The PDK used here is IHP SG13G2 with a modified .lib file: the timing, capacitance and power values were changed, while the .lef, .gds and wire RC files are unchanged. All results below are for the modified .lib, and differ from what the original PDK gives.

$ cat src/rtl/iterative_shifter_pkg.sv
// Shared definitions for the iterative shifter: shift mode codes and FSM state encoding.
package shifter_pkg;

    localparam logic [1:0] MODE_SLL = 2'b00;
    localparam logic [1:0] MODE_SRL = 2'b01;
    localparam logic [1:0] MODE_SRA = 2'b10;
    localparam logic [1:0] MODE_ROL = 2'b11;

    typedef enum logic [1:0] {
        ST_IDLE  = 2'b00,
        ST_SHIFT = 2'b01,
        ST_DONE  = 2'b10
    } state_t;

endpackage

$ cat src/rtl/iterative_shifter_if.sv
// Request/response bundle between a datapath client and the iterative shifter.
interface iterative_shifter_if #(
    parameter int WIDTH   = 32,
    parameter int SHAMT_W = $clog2(WIDTH)
);
    logic               start_i;
    logic [1:0]         mode_i;
    logic [SHAMT_W-1:0] shamt_i;
    logic [WIDTH-1:0]   data_i;
    logic               busy_o;
    logic               done_o;
    logic [WIDTH-1:0]   result_o;

    modport master (
        output start_i, mode_i, shamt_i, data_i,
        input  busy_o, done_o, result_o
    );

    modport slave (
        input  start_i, mode_i, shamt_i, data_i,
        output busy_o, done_o, result_o
    );
endinterface

$ cat src/rtl/iterative_shifter_shift_step.sv
// Combinational barrel stage: shifts a value by 0..STEP positions in one of four modes.
module shift_step
    import shifter_pkg::*;
#(
    parameter int WIDTH = 32,
    parameter int STEP  = 1,
    parameter int KW    = $clog2(STEP + 1)
) (
    input  logic [WIDTH-1:0] value,
    input  logic [1:0]       mode,
    input  logic [KW-1:0]    k,
    output logic [WIDTH-1:0] shifted
);

    // Select the shift flavour; for k==0 the rotate's right half shifts out completely.
    always_comb begin
        shifted = value;
        case (mode)
            MODE_SLL: shifted = value << k;
            MODE_SRL: shifted = value >> k;
            MODE_SRA: shifted = WIDTH'($signed(value) >>> k);
            MODE_ROL: shifted = (value << k) | (value >> (WIDTH - int'(k)));
            default:  shifted = value;
        endcase
    end

endmodule

$ cat src/rtl/iterative_shifter.sv
// Multi-cycle shifter: accepts a request, shifts up to STEP bits per clock, pulses done.
module iterative_shifter
    import shifter_pkg::*;
#(
    parameter int WIDTH   = 32,
    parameter int SHAMT_W = $clog2(WIDTH),
    parameter int STEP    = 1
) (
    input  logic              clk_i,
    input  logic              rst_i,
    iterative_shifter_if.slave bus
);

    localparam int KW = $clog2(STEP + 1);

    state_t             state, state_n;
    logic [SHAMT_W-1:0] rem, rem_n;
    logic [1:0]         mode_q, mode_n;
    logic [WIDTH-1:0]   result_q, result_n;
    logic [WIDTH-1:0]   stepped;
    logic [KW-1:0]      k;
    logic               last_step;
    logic               busy_q;
    logic               done_q;

    // Positions to move this cycle: a full STEP, or whatever is left of the shift amount.
    always_comb begin
        if (int'(rem) >= STEP) begin
            k = KW'(STEP);
        end else begin
            k = KW'(rem);
        end
        last_step = (int'(rem) <= STEP);
    end

    shift_step #(
        .WIDTH (WIDTH),
        .STEP  (STEP),
        .KW    (KW)
    ) u_step (
        .value   (result_q),
        .mode    (mode_q),
        .k       (k),
        .shifted (stepped)
    );

    // Next-state and datapath update; requests are only looked at outside SHIFT.
    always_comb begin
        state_n  = state;
        rem_n    = rem;
        mode_n   = mode_q;
        result_n = result_q;
        case (state)
            ST_IDLE, ST_DONE: begin
                if (bus.start_i) begin
                    result_n = bus.data_i;
                    mode_n   = bus.mode_i;
                    rem_n    = bus.shamt_i;
                    state_n  = (bus.shamt_i != '0) ? ST_SHIFT : ST_DONE;
                end else begin
                    state_n = ST_IDLE;
                end
            end
            ST_SHIFT: begin
                result_n = stepped;
                rem_n    = rem - SHAMT_W'(k);
                state_n  = last_step ? ST_DONE : ST_SHIFT;
            end
            default: state_n = ST_IDLE;
        endcase
    end

    // State, working registers and registered status flags; reset aborts any operation.
    always_ff @(posedge clk_i or posedge rst_i) begin
        if (rst_i) begin
            state    <= ST_IDLE;
            rem      <= '0;
            mode_q   <= MODE_SLL;
            result_q <= '0;
            busy_q   <= 1'b0;
            done_q   <= 1'b0;
        end else begin
            state    <= state_n;
            rem      <= rem_n;
            mode_q   <= mode_n;
            result_q <= result_n;
            busy_q   <= (state_n == ST_SHIFT);
            done_q   <= (state_n == ST_DONE);
        end
    end

    assign bus.busy_o   = busy_q;
    assign bus.done_o   = done_q;
    assign bus.result_o = result_q;

endmodule

$ cat src/flat_wrapper.sv
// flat-port wrapper written by rule: the top's interface ports become plain ports
module iterative_shifter_flat import shifter_pkg::*;
#(
    parameter int WIDTH   = 32,
    parameter int SHAMT_W = $clog2(WIDTH),
    parameter int STEP    = 1
)
  (clk_i, rst_i, bus_start_i, bus_mode_i, bus_shamt_i, bus_data_i, bus_busy_o, bus_done_o, bus_result_o);
  iterative_shifter_if #(.WIDTH(WIDTH), .SHAMT_W(SHAMT_W)) bus_i ();
  input  logic clk_i;
  input  logic rst_i;
  input wire logic [$bits(bus_i.start_i)-1:0] bus_start_i;
  input wire logic [$bits(bus_i.mode_i)-1:0] bus_mode_i;
  input wire logic [$bits(bus_i.shamt_i)-1:0] bus_shamt_i;
  input wire logic [$bits(bus_i.data_i)-1:0] bus_data_i;
  output wire logic [$bits(bus_i.busy_o)-1:0] bus_busy_o;
  output wire logic [$bits(bus_i.done_o)-1:0] bus_done_o;
  output wire logic [$bits(bus_i.result_o)-1:0] bus_result_o;
  assign bus_i.start_i = bus_start_i;
  assign bus_i.mode_i = bus_mode_i;
  assign bus_i.shamt_i = bus_shamt_i;
  assign bus_i.data_i = bus_data_i;
  assign bus_busy_o = bus_i.busy_o;
  assign bus_done_o = bus_i.done_o;
  assign bus_result_o = bus_i.result_o;
  iterative_shifter #(.WIDTH(WIDTH), .SHAMT_W(SHAMT_W), .STEP(STEP)) u_core (.clk_i(clk_i), .rst_i(rst_i), .bus(bus_i));
endmodule
$ cat config.mk
export PLATFORM = ihp-sg13g2
export DESIGN_NAME = iterative_shifter_flat
export DESIGN_NICKNAME = d
export VERILOG_FILES = /design/src/rtl/iterative_shifter_pkg.sv /design/src/rtl/iterative_shifter_if.sv /design/src/rtl/iterative_shifter_shift_step.sv /design/src/rtl/iterative_shifter.sv /design/src/flat_wrapper.sv
export SDC_FILE = /design/constraint.sdc
export NUM_CORES = 1
export LEC_CHECK = 0
export ABC_AREA = 0
export BUFFER_PORTS_ARGS = -buffer_cell sg13g2_buf_2
export CORE_MARGIN = 20
export CORE_UTILIZATION = 53
export CTS_BUF_LIST = sg13g2_buf_8 sg13g2_buf_16
export DETAILED_ROUTE_END_ITERATION = 7
export GPL_TIMING_DRIVEN = 0
export LIB_FILES = /design/modified/sg13g2_stdcell_typ_1p20V_25C.lib
export PLACE_DENSITY_LB_ADDON = 0.05
export SLEW_MARGIN = 20
export SYNTH_ARGS = -nofsm -noshare
export SYNTH_HDL_FRONTEND = slang
export SYNTH_SLANG_ARGS = --single-unit
$ cat constraint.sdc
create_clock -name clk_i -period 0.9 [get_ports clk_i]
set_input_delay 0.135 -clock clk_i [delete_from_list [all_inputs] [get_ports clk_i]]
set_output_delay 0.135 -clock clk_i [all_outputs]
set_load 0.02 [all_outputs]
$ cat ihp-sg13g2_excerpts/config.mk
# Excerpt of ihp-sg13g2/config.mk
# A value set with ?= is a default, which the design's own settings replace.
export DONT_USE_CELLS += \
sg13g2_lgcp_1 \
sg13g2_sighold \
sg13g2_slgcp_1 \
sg13g2_dfrbp_2
export IO_PLACER_V ?= Metal2
export IO_PLACER_H ?= Metal3
export MIN_ROUTING_LAYER    ?= Metal2
export MAX_ROUTING_LAYER    ?= Metal5
$ cat ihp-sg13g2_excerpts/tech.lef
# Excerpt of ihp-sg13g2/lef/sg13g2_tech.lef
LAYER Metal2
  TYPE ROUTING ;
  DIRECTION VERTICAL ;
  PITCH 0.48 ;
  WIDTH 0.20 ;
END Metal2
LAYER Metal3
  TYPE ROUTING ;
  DIRECTION HORIZONTAL ;
  PITCH 0.42 ;
  WIDTH 0.20 ;
END Metal3
LAYER Metal4
  TYPE ROUTING ;
  DIRECTION VERTICAL ;
  PITCH 0.48 ;
  WIDTH 0.20 ;
END Metal4
LAYER Metal5
  TYPE ROUTING ;
  DIRECTION HORIZONTAL ;
  PITCH 0.42 ;
  WIDTH 0.20 ;
END Metal5
# Excerpt of ihp-sg13g2/lef/sg13g2_stdcell.lef
SITE CoreSite
  CLASS CORE ;
  SIZE 0.48 BY 3.78 ;
END CoreSite
$ cat ihp-sg13g2_excerpts/setRC.tcl
# Excerpt of ihp-sg13g2/setRC.tcl
# Resistance in kohm and capacitance in pF, per um of wire. Final timing uses extracted values instead.
set_layer_rc -layer Metal2 -resistance 2.53519E-03 -capacitance 1.69121E-04
set_layer_rc -layer Metal3 -resistance 1.54329E-03 -capacitance 1.82832E-04
set_layer_rc -layer Metal4 -resistance 6.31424E-04 -capacitance 1.66454E-04
set_layer_rc -layer Metal5 -resistance 6.84051E-04 -capacitance 8.57431E-05
set_wire_rc -signal -resistance 2.07259E-03 -capacitance 1.73072E-04
set_wire_rc -clock -resistance 2.48603E-03 -capacitance 1.44812E-04
$ cat ihp-sg13g2_excerpts/modified/cells.lib
/* Modified .lib (not the original IHP SG13G2 values) */
/* An excerpt, not the whole library; the values are the modified ones that the flow read. Cells:
   for some kinds of gate, the type with the most total area after synthesis of run 1. It also
   covers part of the worst setup path after layout of run 1. Some of that path's arcs have their
   delay table, with only the index points near the path's slews and loads. Where several tables fit
   an arc's edges, the slowest sets its delay; tables that set no delay on this path are left out.
   The other tables are samples, cut to their first index points. Everything else is left out. */
/* /design/modified/sg13g2_stdcell_typ_1p20V_25C.lib (modified) */
library (sg13g2_stdcell_typ_1p20V_25C) {
  delay_model : table_lookup;
  capacitive_load_unit (1,pf);
  leakage_power_unit : "1pW";
  time_unit : "1ns";
  voltage_unit : "1V";
  nom_voltage : 1.2;
  power_lut_template (POWER_7x7ds1) {
    variable_1 : input_transition_time;
    variable_2 : total_output_net_capacitance;
  }
  lu_table_template (TIMING_DELAY_7x7ds1) {
    variable_1 : input_net_transition;
    variable_2 : total_output_net_capacitance;
  }
  power_lut_template (passive_POWER_7x1ds1) {
    variable_1 : input_transition_time;
  }
  cell (sg13g2_a21oi_2) {
    area : 14.5152;
    pin (Y) {
      direction : "output";
      function : "!((A1*A2)+B1)";
      max_capacitance : 0.6;
      timing () {
        related_pin : "B1";
        timing_sense : negative_unate;
        timing_type : combinational;
        when : "(A1 * !A2)";
        cell_rise (TIMING_DELAY_7x7ds1) {
          index_1 ("0.0186, 0.0966");
          index_2 ("0.001, 0.0468");
          values ( \
            "0.0269335, 0.118723", \
            "0.0442564, 0.142331" \
          );
        }
      }
    }
    pin (A1) {
      direction : "input";
      capacitance : 0.00674313;
    }
    pin (A2) {
      direction : "input";
      capacitance : 0.00705312;
    }
    pin (B1) {
      direction : "input";
      capacitance : 0.00654253;
    }
  }
  cell (sg13g2_a22oi_1) {
    area : 10.8486;
    cell_leakage_power : 229.127;
    pin (Y) {
      direction : "output";
      function : "!((A1*A2)+(B1*B2))";
      max_capacitance : 0.3;
    }
    pin (A1) {
      direction : "input";
      capacitance : 0.00360019;
    }
    pin (A2) {
      direction : "input";
      capacitance : 0.003591;
    }
    pin (B1) {
      direction : "input";
      capacitance : 0.00352393;
    }
    pin (B2) {
      direction : "input";
      capacitance : 0.00349785;
    }
  }
  cell (sg13g2_and2_1) {
    area : 9.072;
    cell_leakage_power : 147.243;
    pin (X) {
      direction : "output";
      function : "(A*B)";
      max_capacitance : 0.3;
      timing () {
        related_pin : "A";
        timing_sense : positive_unate;
        timing_type : combinational;
        cell_rise (TIMING_DELAY_7x7ds1) {
          index_1 ("0.0186, 0.0966");
          index_2 ("0.001, 0.0234");
          values ( \
            "0.0483972, 0.0986099", \
            "0.0718957, 0.122819" \
          );
        }
      }
    }
    pin (A) {
      direction : "input";
      capacitance : 0.00350873;
    }
    pin (B) {
      direction : "input";
      capacitance : 0.00349985;
    }
  }
  cell (sg13g2_buf_1) {
    area : 7.2576;
    pin (X) {
      direction : "output";
      function : "A";
      max_capacitance : 0.3;
      timing () {
        related_pin : "A";
        timing_sense : positive_unate;
        timing_type : combinational;
        cell_rise (TIMING_DELAY_7x7ds1) {
          index_1 ("0.0186, 0.0966, 0.174");
          index_2 ("0.039, 0.0648");
          values ( \
            "0.141413, 0.205429", \
            "0.171659, 0.235574", \
            "0.190765, 0.254788" \
          );
        }
      }
    }
    pin (A) {
      direction : "input";
      capacitance : 0.00258026;
    }
  }
  cell (sg13g2_buf_8) {
    area : 23.5872;
    cell_leakage_power : 630.348;
    pin (X) {
      direction : "output";
      function : "A";
      max_capacitance : 2.4;
    }
    pin (A) {
      direction : "input";
      capacitance : 0.00976499;
    }
  }
  cell (sg13g2_dfrbpq_1) {
    area : 48.9888;
    cell_leakage_power : 484.99;
    pin (Q) {
      direction : "output";
      function : "IQ";
      max_capacitance : 0.3;
      timing () {
        related_pin : "CLK";
        timing_sense : non_unate;
        timing_type : rising_edge;
        cell_fall (TIMING_DELAY_7x7ds1) {
          index_1 ("0.0186, 0.0966");
          index_2 ("0.001, 0.0234");
          values ( \
            "0.0894853, 0.121288", \
            "0.111299, 0.143175" \
          );
        }
      }
    }
    pin (CLK) {
      direction : "input";
      capacitance : 0.00312974;
      internal_power () {
        rise_power (passive_POWER_7x1ds1) {
          index_1 ("0.0186, 0.0966, 0.174");
          values ( \
            "0.0159074, 0.0153511, 0.0153891" \
          );
        }
      }
    }
    pin (D) {
      direction : "input";
      capacitance : 0.00160417;
    }
    pin (RESET_B) {
      direction : "input";
      capacitance : 0.00574793;
    }
    ff (IQ,IQN) {
      clear : "RESET_B'";
      clocked_on : "CLK";
      next_state : "D";
    }
  }
  cell (sg13g2_inv_1) {
    area : 5.4432;
    cell_leakage_power : 74.9738;
    pin (Y) {
      direction : "output";
      function : "!(A)";
      max_capacitance : 0.3;
      timing () {
        related_pin : "A";
        timing_sense : negative_unate;
        timing_type : combinational;
        cell_rise (TIMING_DELAY_7x7ds1) {
          index_1 ("0.0186, 0.0966");
          index_2 ("0.001, 0.0234, 0.039");
          values ( \
            "0.0152179, 0.0628237, 0.0948214", \
            "0.0294767, 0.0942605, 0.127533" \
          );
        }
      }
    }
    pin (A) {
      direction : "input";
      capacitance : 0.00341227;
    }
  }
  cell (sg13g2_mux2_1) {
    area : 18.144;
    cell_leakage_power : 379.362;
    pin (X) {
      direction : "output";
      function : "(!S*A0)+(S*A1)";
      max_capacitance : 0.3;
      timing () {
        related_pin : "S";
        timing_sense : negative_unate;
        timing_type : combinational;
        when : "(A0 * !A1)";
        cell_fall (TIMING_DELAY_7x7ds1) {
          index_1 ("0.174, 0.3294");
          index_2 ("0.001, 0.0234, 0.039");
          values ( \
            "0.141084, 0.189182, 0.215752", \
            "0.163361, 0.211527, 0.238025" \
          );
        }
      }
      internal_power () {
        related_pin : "S";
        rise_power (POWER_7x7ds1) {
          index_1 ("0.0186, 0.0966");
          index_2 ("0.001, 0.0234, 0.039");
          values ( \
            "0.0127075, 0.0132403, 0.0132788", \
            "0.0125796, 0.0130854, 0.0131672" \
          );
        }
      }
    }
    pin (A0) {
      direction : "input";
      capacitance : 0.0030308;
    }
    pin (A1) {
      direction : "input";
      capacitance : 0.00314422;
    }
    pin (S) {
      direction : "input";
      capacitance : 0.00550484;
    }
  }
  cell (sg13g2_nand2b_2) {
    area : 14.5152;
    pin (Y) {
      direction : "output";
      function : "!(!A_N*B)";
      max_capacitance : 0.6;
      timing () {
        related_pin : "A_N";
        timing_sense : positive_unate;
        timing_type : combinational;
        cell_fall (TIMING_DELAY_7x7ds1) {
          index_1 ("0.0186, 0.0966");
          index_2 ("0.001, 0.0468");
          values ( \
            "0.0547388, 0.122351", \
            "0.0795515, 0.14731" \
          );
        }
      }
    }
    pin (A_N) {
      direction : "input";
      capacitance : 0.00226567;
    }
    pin (B) {
      direction : "input";
      capacitance : 0.00578413;
    }
  }
  cell (sg13g2_nand3_1) {
    area : 9.072;
    cell_leakage_power : 133.393;
    pin (Y) {
      direction : "output";
      function : "!(A*B*C)";
      max_capacitance : 0.3;
    }
    pin (A) {
      direction : "input";
      capacitance : 0.00296616;
    }
    pin (B) {
      direction : "input";
      capacitance : 0.00309977;
    }
    pin (C) {
      direction : "input";
      capacitance : 0.00306855;
    }
  }
  cell (sg13g2_nor3_2) {
    area : 16.3296;
    cell_leakage_power : 161.568;
    pin (Y) {
      direction : "output";
      function : "!(A+B+C)";
      max_capacitance : 0.6;
      timing () {
        related_pin : "A";
        timing_sense : negative_unate;
        timing_type : combinational;
        cell_rise (TIMING_DELAY_7x7ds1) {
          index_1 ("0.0186, 0.0966");
          index_2 ("0.001, 0.0468, 0.078");
          values ( \
            "0.0495725, 0.194904, 0.292399", \
            "0.0673722, 0.214328, 0.312176" \
          );
        }
      }
      internal_power () {
        related_pin : "C";
        rise_power (POWER_7x7ds1) {
          index_1 ("0.0186, 0.0966");
          index_2 ("0.001, 0.0468");
          values ( \
            "0.00565453, 0.00641182", \
            "0.00548169, 0.00597319" \
          );
        }
      }
    }
    pin (A) {
      direction : "input";
      capacitance : 0.00662364;
    }
    pin (B) {
      direction : "input";
      capacitance : 0.00661457;
    }
    pin (C) {
      direction : "input";
      capacitance : 0.00640763;
    }
  }
  cell (sg13g2_o21ai_1) {
    area : 9.072;
    cell_leakage_power : 224.153;
    pin (Y) {
      direction : "output";
      function : "!((A1+A2)*B1)";
      max_capacitance : 0.3;
      timing () {
        related_pin : "A1";
        timing_sense : negative_unate;
        timing_type : combinational;
        cell_rise (TIMING_DELAY_7x7ds1) {
          index_1 ("0.0186, 0.0966, 0.174");
          index_2 ("0.001, 0.0234");
          values ( \
            "0.0380997, 0.127467", \
            "0.0543485, 0.145938", \
            "0.0649139, 0.161746" \
          );
        }
      }
    }
    pin (A1) {
      direction : "input";
      capacitance : 0.00367499;
    }
    pin (A2) {
      direction : "input";
      capacitance : 0.00364125;
    }
    pin (B1) {
      direction : "input";
      capacitance : 0.0034985;
    }
  }
  cell (sg13g2_or2_1) {
    area : 9.072;
    cell_leakage_power : 149.363;
    pin (X) {
      direction : "output";
      function : "(A+B)";
      max_capacitance : 0.3;
      timing () {
        related_pin : "A";
        timing_sense : positive_unate;
        timing_type : combinational;
        cell_rise (TIMING_DELAY_7x7ds1) {
          index_1 ("0.0186, 0.0966");
          index_2 ("0.001, 0.0234");
          values ( \
            "0.052421, 0.113777", \
            "0.0869833, 0.148826" \
          );
        }
      }
    }
    pin (A) {
      direction : "input";
      capacitance : 0.00338219;
    }
    pin (B) {
      direction : "input";
      capacitance : 0.00314705;
    }
  }
  cell (sg13g2_xnor2_1) {
    area : 14.5152;
    cell_leakage_power : 264.883;
    pin (Y) {
      direction : "output";
      function : "!(A^B)";
      max_capacitance : 0.3;
      timing () {
        related_pin : "A";
        timing_sense : non_unate;
        timing_type : combinational;
        cell_rise (TIMING_DELAY_7x7ds1) {
          index_1 ("0.0186, 0.0966, 0.174");
          index_2 ("0.001, 0.0234");
          values ( \
            "0.0304618, 0.104392", \
            "0.0458852, 0.122406", \
            "0.0554664, 0.137966" \
          );
        }
      }
    }
    pin (A) {
      direction : "input";
      capacitance : 0.00550935;
    }
    pin (B) {
      direction : "input";
      capacitance : 0.00498654;
    }
  }
}
# results with the modified .lib
# Word level (Yosys, flattened, before mapping)
# Cells that the tools add are included.
# word_totals
register_bits,43
elab_cells,40
input_bits,42
# op_classes
eq_ne,8
mux,10
n_lt_le_gt_ge,2
n_reduce_logical,7
shift,4
n_addsub,2
bitwise_logic,1
# ops
op,count
$pmux W32 S4,1
$pmux W32 S2,1
$mux W32,1
$or A32 B32 Y32,1
$shl A32 B1 Y32,1
$shr A32 B1 Y32,1
$shr A32 B32 Y32,1
$sshr A32 B1 Y32,1
$pmux W5 S2,1
$eq A2 B2 Y1 const B,4
$sub A6 B1 Y7 const A,1
$eq A2 B1 Y1 const B,3
$mux W2,3
$ge A5 B1 Y1 const B,1
$le A5 B1 Y1 const B,1
$mux W5,1
$reduce_bool A5 Y1,1
$sub A5 B1 Y5,1
$logic_not A2 Y1,2
$pmux W2 S2,1
$reduce_and A2 Y1,2
$ne A2 B2 Y1 const B,1
$reduce_bool A2 Y1,1
$reduce_or A2 Y1,1
$mux W1,1

# Logic depth before layout (Yosys ltp)
# Gate-level depths: netlist of run 1.
# logic_depth
word_depth,7
ltp_mapped,6
depth_no_buf,4

# Hierarchy
# A second synthesis of run 1 with hierarchy kept.
# hier_totals
cells_unflattened,300
hier_area_um2,5002.2
# modules_own_cells
mod,instances,area_per_inst_um2,cells_per_inst
iterative_shifter,1,3703.1,223
shift_step,1,1299.1,77

# Worst setup path before layout of run 1
# Ideal clock, no wire load.
# synth_timing
kind,register -> register
startpoint,reg u_core.mode_q[1]
endpoint,reg u_core.result_q[2] (netlist: u_core.bus.result_o[2])
required_time_ps,832
path_slack_ps,248
path_stages_with_launch,6
arrival_ps,585
n_path_buf,1
cell_sequence,dfrbpq_1 -> xnor2_1 -> buf_8 -> mux2_1 -> a22oi_1 -> nand2_1
# synth_between
elab_chain_len,3
word_cells_on_any_way,6
cone_classes,3 x eq/ne; 2 x mux; 1 x reduce/logical
# synth_lines
element,line_no,source
"start, declared",iterative_shifter.sv:18,"logic [1:0] mode_q, mode_n;"
"start signal, assigned",iterative_shifter.sv:85,mode_q <= mode_n;
"$eq A2 B2 Y1, or another cell as far along",iterative_shifter_shift_step.sv:18,case (mode)
$pmux W32 S4 *,iterative_shifter_shift_step.sv:18,
$pmux W32 S2 *,iterative_shifter.sv:53,case (state)
"end signal, assigned",iterative_shifter.sv:86,result_q <= result_n;
"end, declared",iterative_shifter.sv:19,"logic [WIDTH-1:0] result_q, result_n;"
# Mark *: on every way between the ends. The rest lies on a longest branch, timed or not.
# A chain may end at the register's enable or synchronous reset.

# Cells and area after synthesis of run 1, for the excerpt's cell types
# synth_cells_by_type
cell,count,total_area_um2
dfrbpq_1,41,2008.5
mux2_1,54,979.8
nor3_2,10,163.3
a22oi_1,15,162.7
nand3_1,17,154.2
buf_8,5,117.9
o21ai_1,6,54.4
inv_1,5,27.2
buf_1,3,21.8
and2_1,2,18.1
a21oi_2,1,14.5
nand2b_2,1,14.5
xnor2_1,1,14.5
or2_1,1,9.1
types not in the excerpt (11),69,598.8
all cells,231,4359.4

# Worst setup path after layout of run 1, arc by arc
# Extracted parasitics: loads include the wires, and delays are computed at the effective capacitance, not at the whole load.
# layout_launch
kind,register -> register
launch_clk_at_ns,0.1546
# layout_path_arcs
cell,pins,edges,wire_delay_in_ns,input_transition_ns,fanout,output_load_pF,cell_delay_ns,out_arrival_ns
dfrbpq_1,CLK -> Q,rise -> fall,0.0000,0.0259,3,0.0134,0.1091,0.2636
nand2b_2,A_N -> Y,fall -> fall,0.0002,0.0286,5,0.0289,0.0989,0.3627
a21oi_2,B1 -> Y,fall -> rise,0.0002,0.0659,5,0.0261,0.0897,0.4526
buf_2,A -> X,rise -> rise,0.0004,0.0892,3,0.0247,0.1125,0.5655
buf_1,A -> X,rise -> rise,0.0002,0.0547,8,0.0573,0.2002,0.7660
mux2_1,S -> X,rise -> fall,0.0008,0.2113,1,0.0060,0.1572,0.9239
# layout_path_end
arrival_ns,0.9240
required_time_ns,0.9880
path_slack_ns,0.0640

# results with the modified .lib
==> results.sh, run 1 <==
export IMPL_outcome="finished, final reports clean"
export IMPL_crit_buf_inv=2
export IMPL_setup_viol=0
export IMPL_dp_slack_ps=-189.3
export IMPL_grt_max_degree=9
export IMPL_crit_required_ps=990
export IMPL_fin_crit_ps=836.0
export IMPL_cp_start_kind="flip-flop"
export IMPL_dp_cells=328
export IMPL_drive_gt1_share_pct=33.53
export IMPL_initial_core_util_pct=55.57
export IMPL_rows=23
export IMPL_port_buffers=75
export IMPL_fp_dieH_um=130.7
export IMPL_ys_seq_elements=41
export IMPL_syn_avg_cell_area_um2=18.87
export IMPL_slew_viol_final=0
export IMPL_cap_viol_max_count=0
export IMPL_placed_area_um2=5200
export IMPL_hold_start="bus_data_i[26]"
export IMPL_end_kind="flip-flop"
export IMPL_track_usage_pct=8.412
export IMPL_die_area_um2=17080
export IMPL_cp_arrival_ps=920
export IMPL_cts_buffers=9
export IMPL_rsz0062_at_grt="false"
export IMPL_synth_area_um2=4360
export IMPL_ant_nets=0
export IMPL_cts_buffer_depth=2
export IMPL_well_tap_count=0
export IMPL_ir_drop_mv=15.77
export IMPL_synth_fp_nets=273
export IMPL_clk_pin_slew_worst_paths_ps=30
export IMPL_fin_cells=346
export IMPL_ff2ff_setup_slack_ps=60
export IMPL_area_growth_pct=26.05
export IMPL_grt_pass1_wl_mm=15.81
export IMPL_path_cells="nand2b_2 > a21oi_2 > buf_2 > buf_1 > mux2_1"
export IMPL_cts_htree_levels=3
export IMPL_path_delay_family="buffers and inverters"
export IMPL_grt_pass1_vias=2203
export IMPL_yosysUniqueCellTypes=25
export IMPL_worstSetupStartpoint="u_core.bus.done_o$_DFF_PP0_"
export IMPL_synthTopCellsByCount="mux2_1, dfrbpq_1, nor2_1"
export IMPL_fin_nets=383
export IMPL_yosysMostFrequentCell="mux2_1"
export IMPL_fp_coreArea_um2=7845
export IMPL_wl_per_cell_um=29.69
export IMPL_antenna_found_initial=0
export IMPL_max_stage_delay_ps=200
export IMPL_synth_yosys_seq_area_share_pct=46.07
export IMPL_ys_top_cells_by_area="dfrbpq_1, mux2_1, nor3_2"
export IMPL_root_buffer="buf_8"
export IMPL_synth_top_area_share_pct=46.07
export IMPL_routed_wirelength_mm=10.27
export IMPL_synth_flop_cell="dfrbpq_1"
export IMPL_num_io_pins=76
export IMPL_p_total_mw=14.89
export IMPL_crit_path_max_fanout=8
export IMPL_whs_ps=114.9
export IMPL_tightest_slew_ps=242.8
export IMPL_hold_class="primary input to flip-flop"
export IMPL_hpwl_mm=8.115
export IMPL_route_detailed_drc=0
export IMPL_critPathSlowestCell="buf_1"
export IMPL_grt_overflow=0
export IMPL_synthCells=231
export IMPL_max_freq_mhz=1196
export IMPL_hold_viol_final=0
export IMPL_drv_fanout=0
export IMPL_clk_latency_ps=160
export IMPL_p_leak_nw=255.4
export IMPL_drtIter0Drc=143
export IMPL_drtPass1Iterations=4
export IMPL_post_route_cell_area_um2=5496
export IMPL_power_density_nw_per_um2=2710
export IMPL_crit_type="flip-flop to flip-flop"
export IMPL_via_per_inst=6.023
export IMPL_rr_startpoint="u_core.bus.done_o$_DFF_PP0_"
export IMPL_fillCellCount=373
export IMPL_skew_ps=3.184
export IMPL_antenna_cells=0
export IMPL_cts_tree="done"
export IMPL_yosys_area_top_type="dfrbpq_1"
export IMPL_vias=2084
export IMPL_relSlewSlack_pct=90.32
export IMPL_cts_sinks=41
export IMPL_yosysWarnings=1
export IMPL_die_w_um=130.7
export IMPL_layout_setup_ws_ps=64.02
export IMPL_finalCritPeriodShare_pct=92.89
export IMPL_gp_congestion=0.5402
-- sequential cells by signal, indices dropped and copies added (netlist names) --
register	flops
u_core.bus.busy_o	1
u_core.rem	5
u_core.bus.done_o	1
u_core.mode_q	2
u_core.bus.result_o	32
-- logic make-up after synthesis --
logic type                count (synthesis)  share of synthesized area, %
and+or+nand+nor                          88                         18.81
muxes                                    54                         22.47
DFF                                      41                         46.07
AOI/OAI and AO/OA                        25                         6.105
buffers and inverters                    22                         6.201
xor gates and xnor gates                  1                        0.3330
-- per-layer routing --
layer,track usage (%),vias to the layer above,routed length [µm]
Metal5,0,-,0
Metal4,0,0,203
Metal3,12.59,41,4403
Metal2,22.30,957,5665
Metal1,-,1086,-
-- metrics by stage --
stage / utilization (%) / TNS, ps
global placement: 64.25 / -6104
floorplan: - / 0
CTS: 69.59 / 0
finish: 70.05 / 0
global route: 70.05 / 0
detailed placement: 66.28 / -2518
-- worst paths after layout --
| kind | endpoint | cells after the start |
|---|---|---|
| max reg2reg | u_core.bus.result_o[4]$_DFFE_PP0P_ | 5 |
| min in group asynchronous | u_core.bus.result_o[17]$_DFFE_PP0P_ | 3 |
| min | u_core.bus.result_o[26]$_DFFE_PP0P_ | 3 |
| max in group asynchronous | u_core.bus.result_o[29]$_DFFE_PP0P_ | 4 |
| min reg2reg | u_core.bus.result_o[9]$_DFFE_PP0P_ | 2 |
| max | u_core.bus.result_o[4]$_DFFE_PP0P_ | 5 |
-- area by class of cell --
type	instances	area [µm²]	share of cell area, %
inverters	5	27.22	0.4952
clock inverters	7	38.10	0.6933
plain buffers	17	243.1	4.424
flip-flops and latches	41	2009	36.55
repair buffers	99	885.4	16.11
multi-input cells	168	2081	37.87
clock buffers	9	212.3	3.863
-- placed cells by master (no fill, tap or decap), types with 2 or more instances in the layout --
cell,n
dfrbpq_1,41
inv_1,12
nor3_1,12
buf_8,15
buf_2,84
buf_4,5
o21ai_1,6
nand2b_1,2
a21o_1,2
nor3_2,10
buf_1,21
nand2_1,16
nor4_1,2
a22oi_1,15
nand3_1,17
nor2_1,21
nand3b_1,2
mux2_1,54
and2_1,2
nor2b_1,2
-- power breakdown --
| part | internal (mW) | total (mW) | switching (mW) |
|---|---|---|---|
| Sequential | 5.57 | 6.21 | 0.636 |
| Clock | 0.966 | 1.53 | 0.559 |
| Combinational | 4.32 | 7.16 | 2.84 |
| Total | 10.9 | 14.9 | 4.03 |
-- repair_timing --
| action | 4_1_cts | 5_1_grt |
|---|---|---|
| setup buffers | 0 | 2 |
| hold buffers | 0 | 0 |
| pin swaps | 0 | 1 |
| gates resized for setup | 5 | 1 |
| endpoints found under the setup margin | 26 | 19 |
-- worst reg2reg max path, stage delays in order (launching register included) --
cell and delay (ps):
dfrbpq_1 110, nand2b_2 100, a21oi_2 90, buf_2 110
buf_1 200, mux2_1 160
No activity file was read; power rests on OpenSTA's default activity.
==> run 2: changes to the inputs <==
--- a/config.mk
+++ b/config.mk
@@ -7,7 +7,6 @@
 export LEC_CHECK = 0
 export ABC_AREA = 0
 export BUFFER_PORTS_ARGS = -buffer_cell sg13g2_buf_2
-export CORE_MARGIN = 20
 export CORE_UTILIZATION = 53
 export CTS_BUF_LIST = sg13g2_buf_8 sg13g2_buf_16
 export DETAILED_ROUTE_END_ITERATION = 7
==> constraint.sdc (replaced) <==
create_clock -name clk_i -period 0.8 [get_ports clk_i]
set_input_delay 0.12 -clock clk_i [delete_from_list [all_inputs] [get_ports clk_i]]
set_output_delay 0.12 -clock clk_i [all_outputs]
set_load 0.02 [all_outputs]
# results with the modified .lib
==> run 2 against run 1 <==
Against the previous run: clock power increased by 12%; largest power group unchanged; critical endpoint is now u_core.bus.result_o[30]$_DFFE_PP0P_; maximum frequency increased by 11%; clock skew decreased by 0.62 ps.
==> results.sh, run 2 (synthesized netlist as in run 1, its figures left out) <==
export IMPL_crit_required_ps=890
export IMPL_cts_buffers=9
export IMPL_fin_crit_ps=753.8
export IMPL_layout_setup_ws_ps=46.17
export IMPL_end_kind="flip-flop"
export IMPL_largest_register_ffs=32
export IMPL_root_buffer="buf_8"
export IMPL_cts_sinks=41
export IMPL_die_w_um=125.7
export IMPL_drtPass1Iterations=4
export IMPL_cts_buffer_depth=2
export IMPL_track_usage_pct=8.761
export IMPL_wl_per_cell_um=28.61
export IMPL_cts_tree="done"
export IMPL_p_leak_nw=251.4
export IMPL_grt_overflow=0
export IMPL_fillCellCount=377
export IMPL_antenna_cells=0
export IMPL_drv_fanout=0
export IMPL_routed_wirelength_mm=9.927
export IMPL_clk_latency_ps=160
export IMPL_fin_util_pct=70.79
export IMPL_finalCritPeriodShare_pct=94.23
export IMPL_initial_core_util_pct=55.57
export IMPL_dp_slack_ps=-257.3
export IMPL_drive_gt1_share_pct=36.31
export IMPL_cp_arrival_ps=840
export IMPL_ir_drop_mv=28.41
export IMPL_ctsHoldBuffers=0
export IMPL_cts_htree_levels=3
export IMPL_tightest_slew_ps=242.5
export IMPL_area_growth_pct=27.38
export IMPL_layout_common_cells="buf_2, mux2_1, dfrbpq_1"
export IMPL_layout_commonest_cell="buf_2"
export IMPL_well_tap_count=0
export IMPL_via_per_inst=5.885
export IMPL_relSlewSlack_pct=90.33
export IMPL_fp_coreArea_um2=7845
export IMPL_cap_viol_max_count=0
export IMPL_max_freq_mhz=1327
export IMPL_die_area_um2=15800
export IMPL_crit_type="flip-flop to flip-flop"
export IMPL_critPathSlowestCell="dfrbpq_1"
export IMPL_grt_pass1_vias=2131
export IMPL_outcome="finished, final reports clean"
export IMPL_grt_pass1_wl_mm=15.00
export IMPL_hold_class="primary input to flip-flop"
export IMPL_gp_congestion=0.5080
export IMPL_path_cells="xnor2_1 > buf_2 > buf_8 > buf_4 > mux2_1 > a22oi_1 > nand2_1"
export IMPL_fin_nets=384
export IMPL_slew_viol_final=0
export IMPL_clk_pin_slew_worst_paths_ps=30
export IMPL_num_io_pins=76
export IMPL_vias=2042
export IMPL_drtIter0Drc=128
export IMPL_crit_buf_inv=3
export IMPL_hpwl_mm=7.812
export IMPL_grt_max_degree=9
export IMPL_port_buffers=75
export IMPL_cp_start_kind="flip-flop"
export IMPL_power_density_nw_per_um2=3062
export IMPL_fin_setup_tns_ps=0
export IMPL_antenna_found_initial=0
export IMPL_route_detailed_drc=0
export IMPL_setup_viol=0
export IMPL_skew_ps=2.562
export IMPL_rows=23
export IMPL_crit_path_max_fanout=8
export IMPL_fp_dieH_um=125.7
export IMPL_hold_viol_final=0
export IMPL_ant_nets=0
export IMPL_max_stage_delay_ps=130
export IMPL_path_delay_family="buffers and inverters"
run 2: path summary, 6_finish.rpt:
path / from / end / slack (ps) / cells past startpoint
max: u_core.mode_q[0]$_DFFE_PP0P_ / u_core.bus.result_o[30]$_DFFE_PP0P_ / 50 / 7
min: bus_data_i[11] / u_core.bus.result_o[11]$_DFFE_PP0P_ / 100 / 3
max reg2reg: u_core.mode_q[0]$_DFFE_PP0P_ / u_core.bus.result_o[30]$_DFFE_PP0P_ / 50 / 7
min reg2reg: u_core.bus.result_o[0]$_DFFE_PP0P_ / u_core.bus.result_o[0]$_DFFE_PP0P_ / 170 / 2
max in group asynchronous: rst_i / u_core.bus.result_o[1]$_DFFE_PP0P_ / 180 / 4
min in group asynchronous: rst_i / u_core.bus.result_o[26]$_DFFE_PP0P_ / 280 / 3
run 2: routing by layer:
layer / track usage, % / up-vias / wire length, µm
Metal3: 13.27 / 31 / 4277
Metal1: - / 1089 / -
Metal2: 23.00 / 922 / 5519
Metal5: 0 / - / 0
Metal4: 0 / 0 / 130
run 2: power breakdown:
group	switching, mW	internal, mW	total (mW)
Clock	0.622	1.09	1.71
Combinational	3.20	5.11	8.31
Sequential	0.708	6.28	6.99
run 2: worst register-to-register path: stages, from the launching register on:
cell and delay (ps):
dfrbpq_1 130, xnor2_1 60, buf_2 100, buf_8 80, buf_4 110, mux2_1 120
a22oi_1 50, nand2_1 30
run 2: timing repair:
| item | 4_1_cts | 5_1_grt |
|---|---|---|
| pin swaps | 1 | 1 |
| setup buffers | 3 | 1 |
| resized for setup | 12 | 11 |
| endpoints found under the hold margin | 0 | 0 |
| endpoints found under the setup margin | 31 | 34 |
run 2: final cells by class:
class / count / area, µm² / area share [%]
Buffer: 17 / 243.1 / 4.378
Clock buffer: 9 / 212.3 / 3.822
Clock inverter: 7 / 38.10 / 0.6861
Inverter: 5 / 27.22 / 0.4900
Multi-Input combinational cell: 168 / 2085 / 37.54
Sequential cell: 41 / 2010 / 36.20
Timing Repair Buffer: 100 / 938.0 / 16.89
run 2: metrics by stage:
stage | hold WS (ps) | power, mW | cell area (µm²) | cells
6_report | 101.8 | 17.00 | 5554 | 347
5_1_grt | 97.72 | 17.72 | 5554 | 347
4_1_cts | 94.55 | 16.79 | 5499 | 346
3_5_place_dp | 168.6 | 14.82 | 5193 | 327
3_3_place_gp | 167.6 | 14.42 | 5040 | 306
2_1_floorplan | 158.4 | 12.81 | 4360 | 231
==> run 3: changes to the inputs <==
--- a/config.mk
+++ b/config.mk
@@ -7,7 +7,8 @@
 export LEC_CHECK = 0
 export ABC_AREA = 0
 export BUFFER_PORTS_ARGS = -buffer_cell sg13g2_buf_2
-export CORE_UTILIZATION = 53
+export CORE_ASPECT_RATIO = 0.9
+export CORE_UTILIZATION = 59
 export CTS_BUF_LIST = sg13g2_buf_8 sg13g2_buf_16
 export DETAILED_ROUTE_END_ITERATION = 7
 export GPL_TIMING_DRIVEN = 0
@@ -16,4 +17,5 @@
 export SLEW_MARGIN = 20
 export SYNTH_ARGS = -nofsm -noshare
 export SYNTH_HDL_FRONTEND = slang
+export SYNTH_HIERARCHICAL = 1
 export SYNTH_SLANG_ARGS = --single-unit
==> constraint.sdc (replaced) <==
create_clock -name clk_i -period 0.9 [get_ports clk_i]
set_input_delay 0.135 -clock clk_i [delete_from_list [all_inputs] [get_ports clk_i]]
set_output_delay 0.135 -clock clk_i [all_outputs]
set_load 0.02 [all_outputs]
# results with the modified .lib
==> run 3 against run 2 <==
Against the previous run: sequential share of layout area shrank 4.0 points; via count increased by 25%; critical path type unchanged; area after synthesis is 15% higher; highest routed layer unchanged; cell area is 12% higher; largest cell class unchanged; maximum frequency fell by 13%; routed wire length rose by 10%; critical path depth grew 1; final cell count rose by 22%; global-route usage up 0.64 points; die area rose by 2.3%; first-iteration DRC count down 21%.
==> results.sh, run 3 <==
export IMPL_outcome="finished, final reports clean"
export IMPL_routed_wirelength_mm=10.92
export IMPL_drv_fanout=0
export IMPL_wl_per_cell_um=25.82
export IMPL_p_sw_share_pct=27.25
export IMPL_route_detailed_drc=0
export IMPL_antenna_cells=0
export IMPL_synth_area_mux_share_pct=22.89
export IMPL_synthTopCellsByCount="mux2_1, dfrbpq_1, o21ai_1"
export IMPL_cts_sinks=41
export IMPL_synth_simple_area_share_pct=15.63
export IMPL_synth_compound_area_share_pct=14.07
export IMPL_ant_nets=0
export IMPL_clk_latency_ps=160
export IMPL_max_freq_mhz=1160
export IMPL_fin_nets=460
export IMPL_layout_setup_ws_ps=37.75
export IMPL_crit_required_ps=990
export IMPL_p_sw_mw=4.041
export IMPL_well_tap_count=0
export IMPL_layout_common_cells="buf_2, mux2_1, dfrbpq_1"
export IMPL_ys_seq_elements=41
export IMPL_cts_buffer_depth=2
export IMPL_yosys_area_top_type="dfrbpq_1"
export IMPL_fin_crit_ps=862.3
export IMPL_placed_area_um2=5886
export IMPL_drtPass1Iterations=4
export IMPL_post_route_cell_area_um2=6238
export IMPL_yosysMostFrequentCell="mux2_1"
export IMPL_rows=22
export IMPL_dp_slack_ps=-206.4
export IMPL_fp_dieH_um=122.4
export IMPL_ys_top_cells_by_area="dfrbpq_1, mux2_1, o21ai_1"
export IMPL_fin_setup_tns_ps=0
export IMPL_synth_top_area_share_pct=40.15
export IMPL_synthCells=300
export IMPL_p_clk_share_pct=10.2
export IMPL_grt_pass1_wl_mm=16.80
export IMPL_vias=2553
export IMPL_fp_coreArea_um2=8023
export IMPL_drive_gt1_share_pct=28.84
export IMPL_ctsHoldBuffers=0
export IMPL_yosysWarnings=5
export IMPL_largest_register_ffs=32
export IMPL_synth_yosys_seq_area_share_pct=40.15
export IMPL_synth_xor_area_share_pct=0.5804
export IMPL_p_total_mw=14.83
export IMPL_cp_start_kind="flip-flop"
export IMPL_gp_congestion=0.5041
export IMPL_layout_commonest_cell="buf_2"
export IMPL_synth_fp_nets=342
export IMPL_p_leak_nw=213.7
export IMPL_cts_htree_levels=3
export IMPL_root_buffer="buf_8"
export IMPL_drtIter0Drc=101
export IMPL_grt_max_degree=9
export IMPL_finalCritPeriodShare_pct=95.81
export IMPL_cap_viol_max_count=0
export IMPL_crit_path_max_fanout=8
export IMPL_slew_viol_final=0
export IMPL_cp_arrival_ps=950
export IMPL_seqPwrFrac_pct=39.8
export IMPL_die_area_um2=16160
export IMPL_port_buffers=75
export IMPL_ir_drop_mv=19.61
export IMPL_clk_pin_slew_worst_paths_ps=30
export IMPL_synth_area_um2=5002
export IMPL_area_growth_pct=24.70
export IMPL_hpwl_mm=8.423
export IMPL_skew_ps=2.958
export IMPL_crit_type="flip-flop to flip-flop"
export IMPL_grt_overflow=0
export IMPL_num_io_pins=76
export IMPL_power_density_nw_per_um2=2377
export IMPL_synth_flop_cell="dfrbpq_1"
export IMPL_die_w_um=132.1
export IMPL_yosysUniqueCellTypes=25
export IMPL_track_usage_pct=9.403
export IMPL_combPwrFrac_pct=50.0
export IMPL_setup_viol=0
export IMPL_initial_core_util_pct=62.35
export IMPL_end_kind="flip-flop"
export IMPL_syn_avg_cell_area_um2=16.67
export IMPL_hold_viol_final=0
export IMPL_tightest_slew_ps=238.9
export IMPL_cts_tree="done"
export IMPL_grt_pass1_vias=2596
export IMPL_hold_class="primary input to flip-flop"
export IMPL_cts_buffers=9
export IMPL_via_per_inst=6.035
export IMPL_relSlewSlack_pct=90.47
export IMPL_synth_comb_area_leader="multiplexers"
export IMPL_antenna_found_initial=0
export IMPL_intPower_mw=10.79
[run 3: final timing paths]
path,from,slack (ps),endpoint,depth (start not counted)
max in group asynchronous,rst_i,310,u_core/bus.result_o[23]$_DFFE_PP0P_,4
min,bus_shamt_i[4],100,u_core/rem[4]$_DFFE_PP0P_,3
min reg2reg,u_core/rem[4]$_DFFE_PP0P_,190,u_core/rem[4]$_DFFE_PP0P_,2
max,u_core/mode_q[1]$_DFFE_PP0P_,40,u_core/bus.result_o[30]$_DFFE_PP0P_,8
max reg2reg,u_core/mode_q[1]$_DFFE_PP0P_,40,u_core/bus.result_o[30]$_DFFE_PP0P_,8
min in group asynchronous,rst_i,270,u_core/rem[1]$_DFFE_PP0P_,3
[run 3: final cells by class]
| class | instances | area, µm² |
|---|---|---|
| inverter | 2 | 10.89 |
| fill | 344 | 1785 |
| clock buffer | 9 | 212.3 |
| clock inverter | 7 | 38.10 |
| buffer | 24 | 330.2 |
| sequential | 41 | 2009 |
| multi-input combinational | 233 | 2671 |
| timing repair buffer | 107 | 967.1 |
[run 3: power by group through the flow]
stage	sequential (mW)	combinational [mW]	clock, mW
after floorplan	6.07	5.20	0
after global placement	5.88	6.66	0
after detailed placement	5.91	7.04	0
after CTS	5.90	7.17	1.53
after global routing	5.98	7.87	1.61
final	5.90	7.42	1.51
[run 3: metal layers]
| layer | part of all wire [%] | track usage (%) | routed length, µm |
|---|---|---|---|
| Metal2 | 52 | 24.49 | 5729 |
| Metal3 | 44 | 14.41 | 4806 |
| Metal4 | 3.5 | 0.3077 | 387 |
| Metal5 | 0 | 0 | 0 |
[run 3: cell families after synthesis]
kind of cell | Yosys count
AO/OA/AOI/OAI | 76
buffers and inverters | 26
multiplexers | 63
flip-flops | 41
AND/OR/NAND/NOR | 92
XOR/XNOR | 2
[run 3: what timing repair did]
item                                    CTS  global route
endpoints found under the hold margin     0             0
gates resized for setup                  10             9
endpoints found under the setup margin   31            30
setup buffers                             1             3
pin swaps                                 1             1
[run 3: critical path: stages (launching register included)]
cell	delay (ps)
dfrbpq_1	140
xnor2_1	110
buf_2	110
buf_8	70
buf_4	110
mux2_1	130
mux2_1	90
nand2_1	30
o21ai_1	30
[run 3: through the flow]
step                      instances  hold WS [ps]  utilization, %
after floorplan                 300         166.9               -
after global placement          375         178.1           70.83
after detailed placement        403         178.8           73.36
after CTS                       420         85.96           76.91
after global routing            423         77.53           77.75
final                           423         96.15           77.75
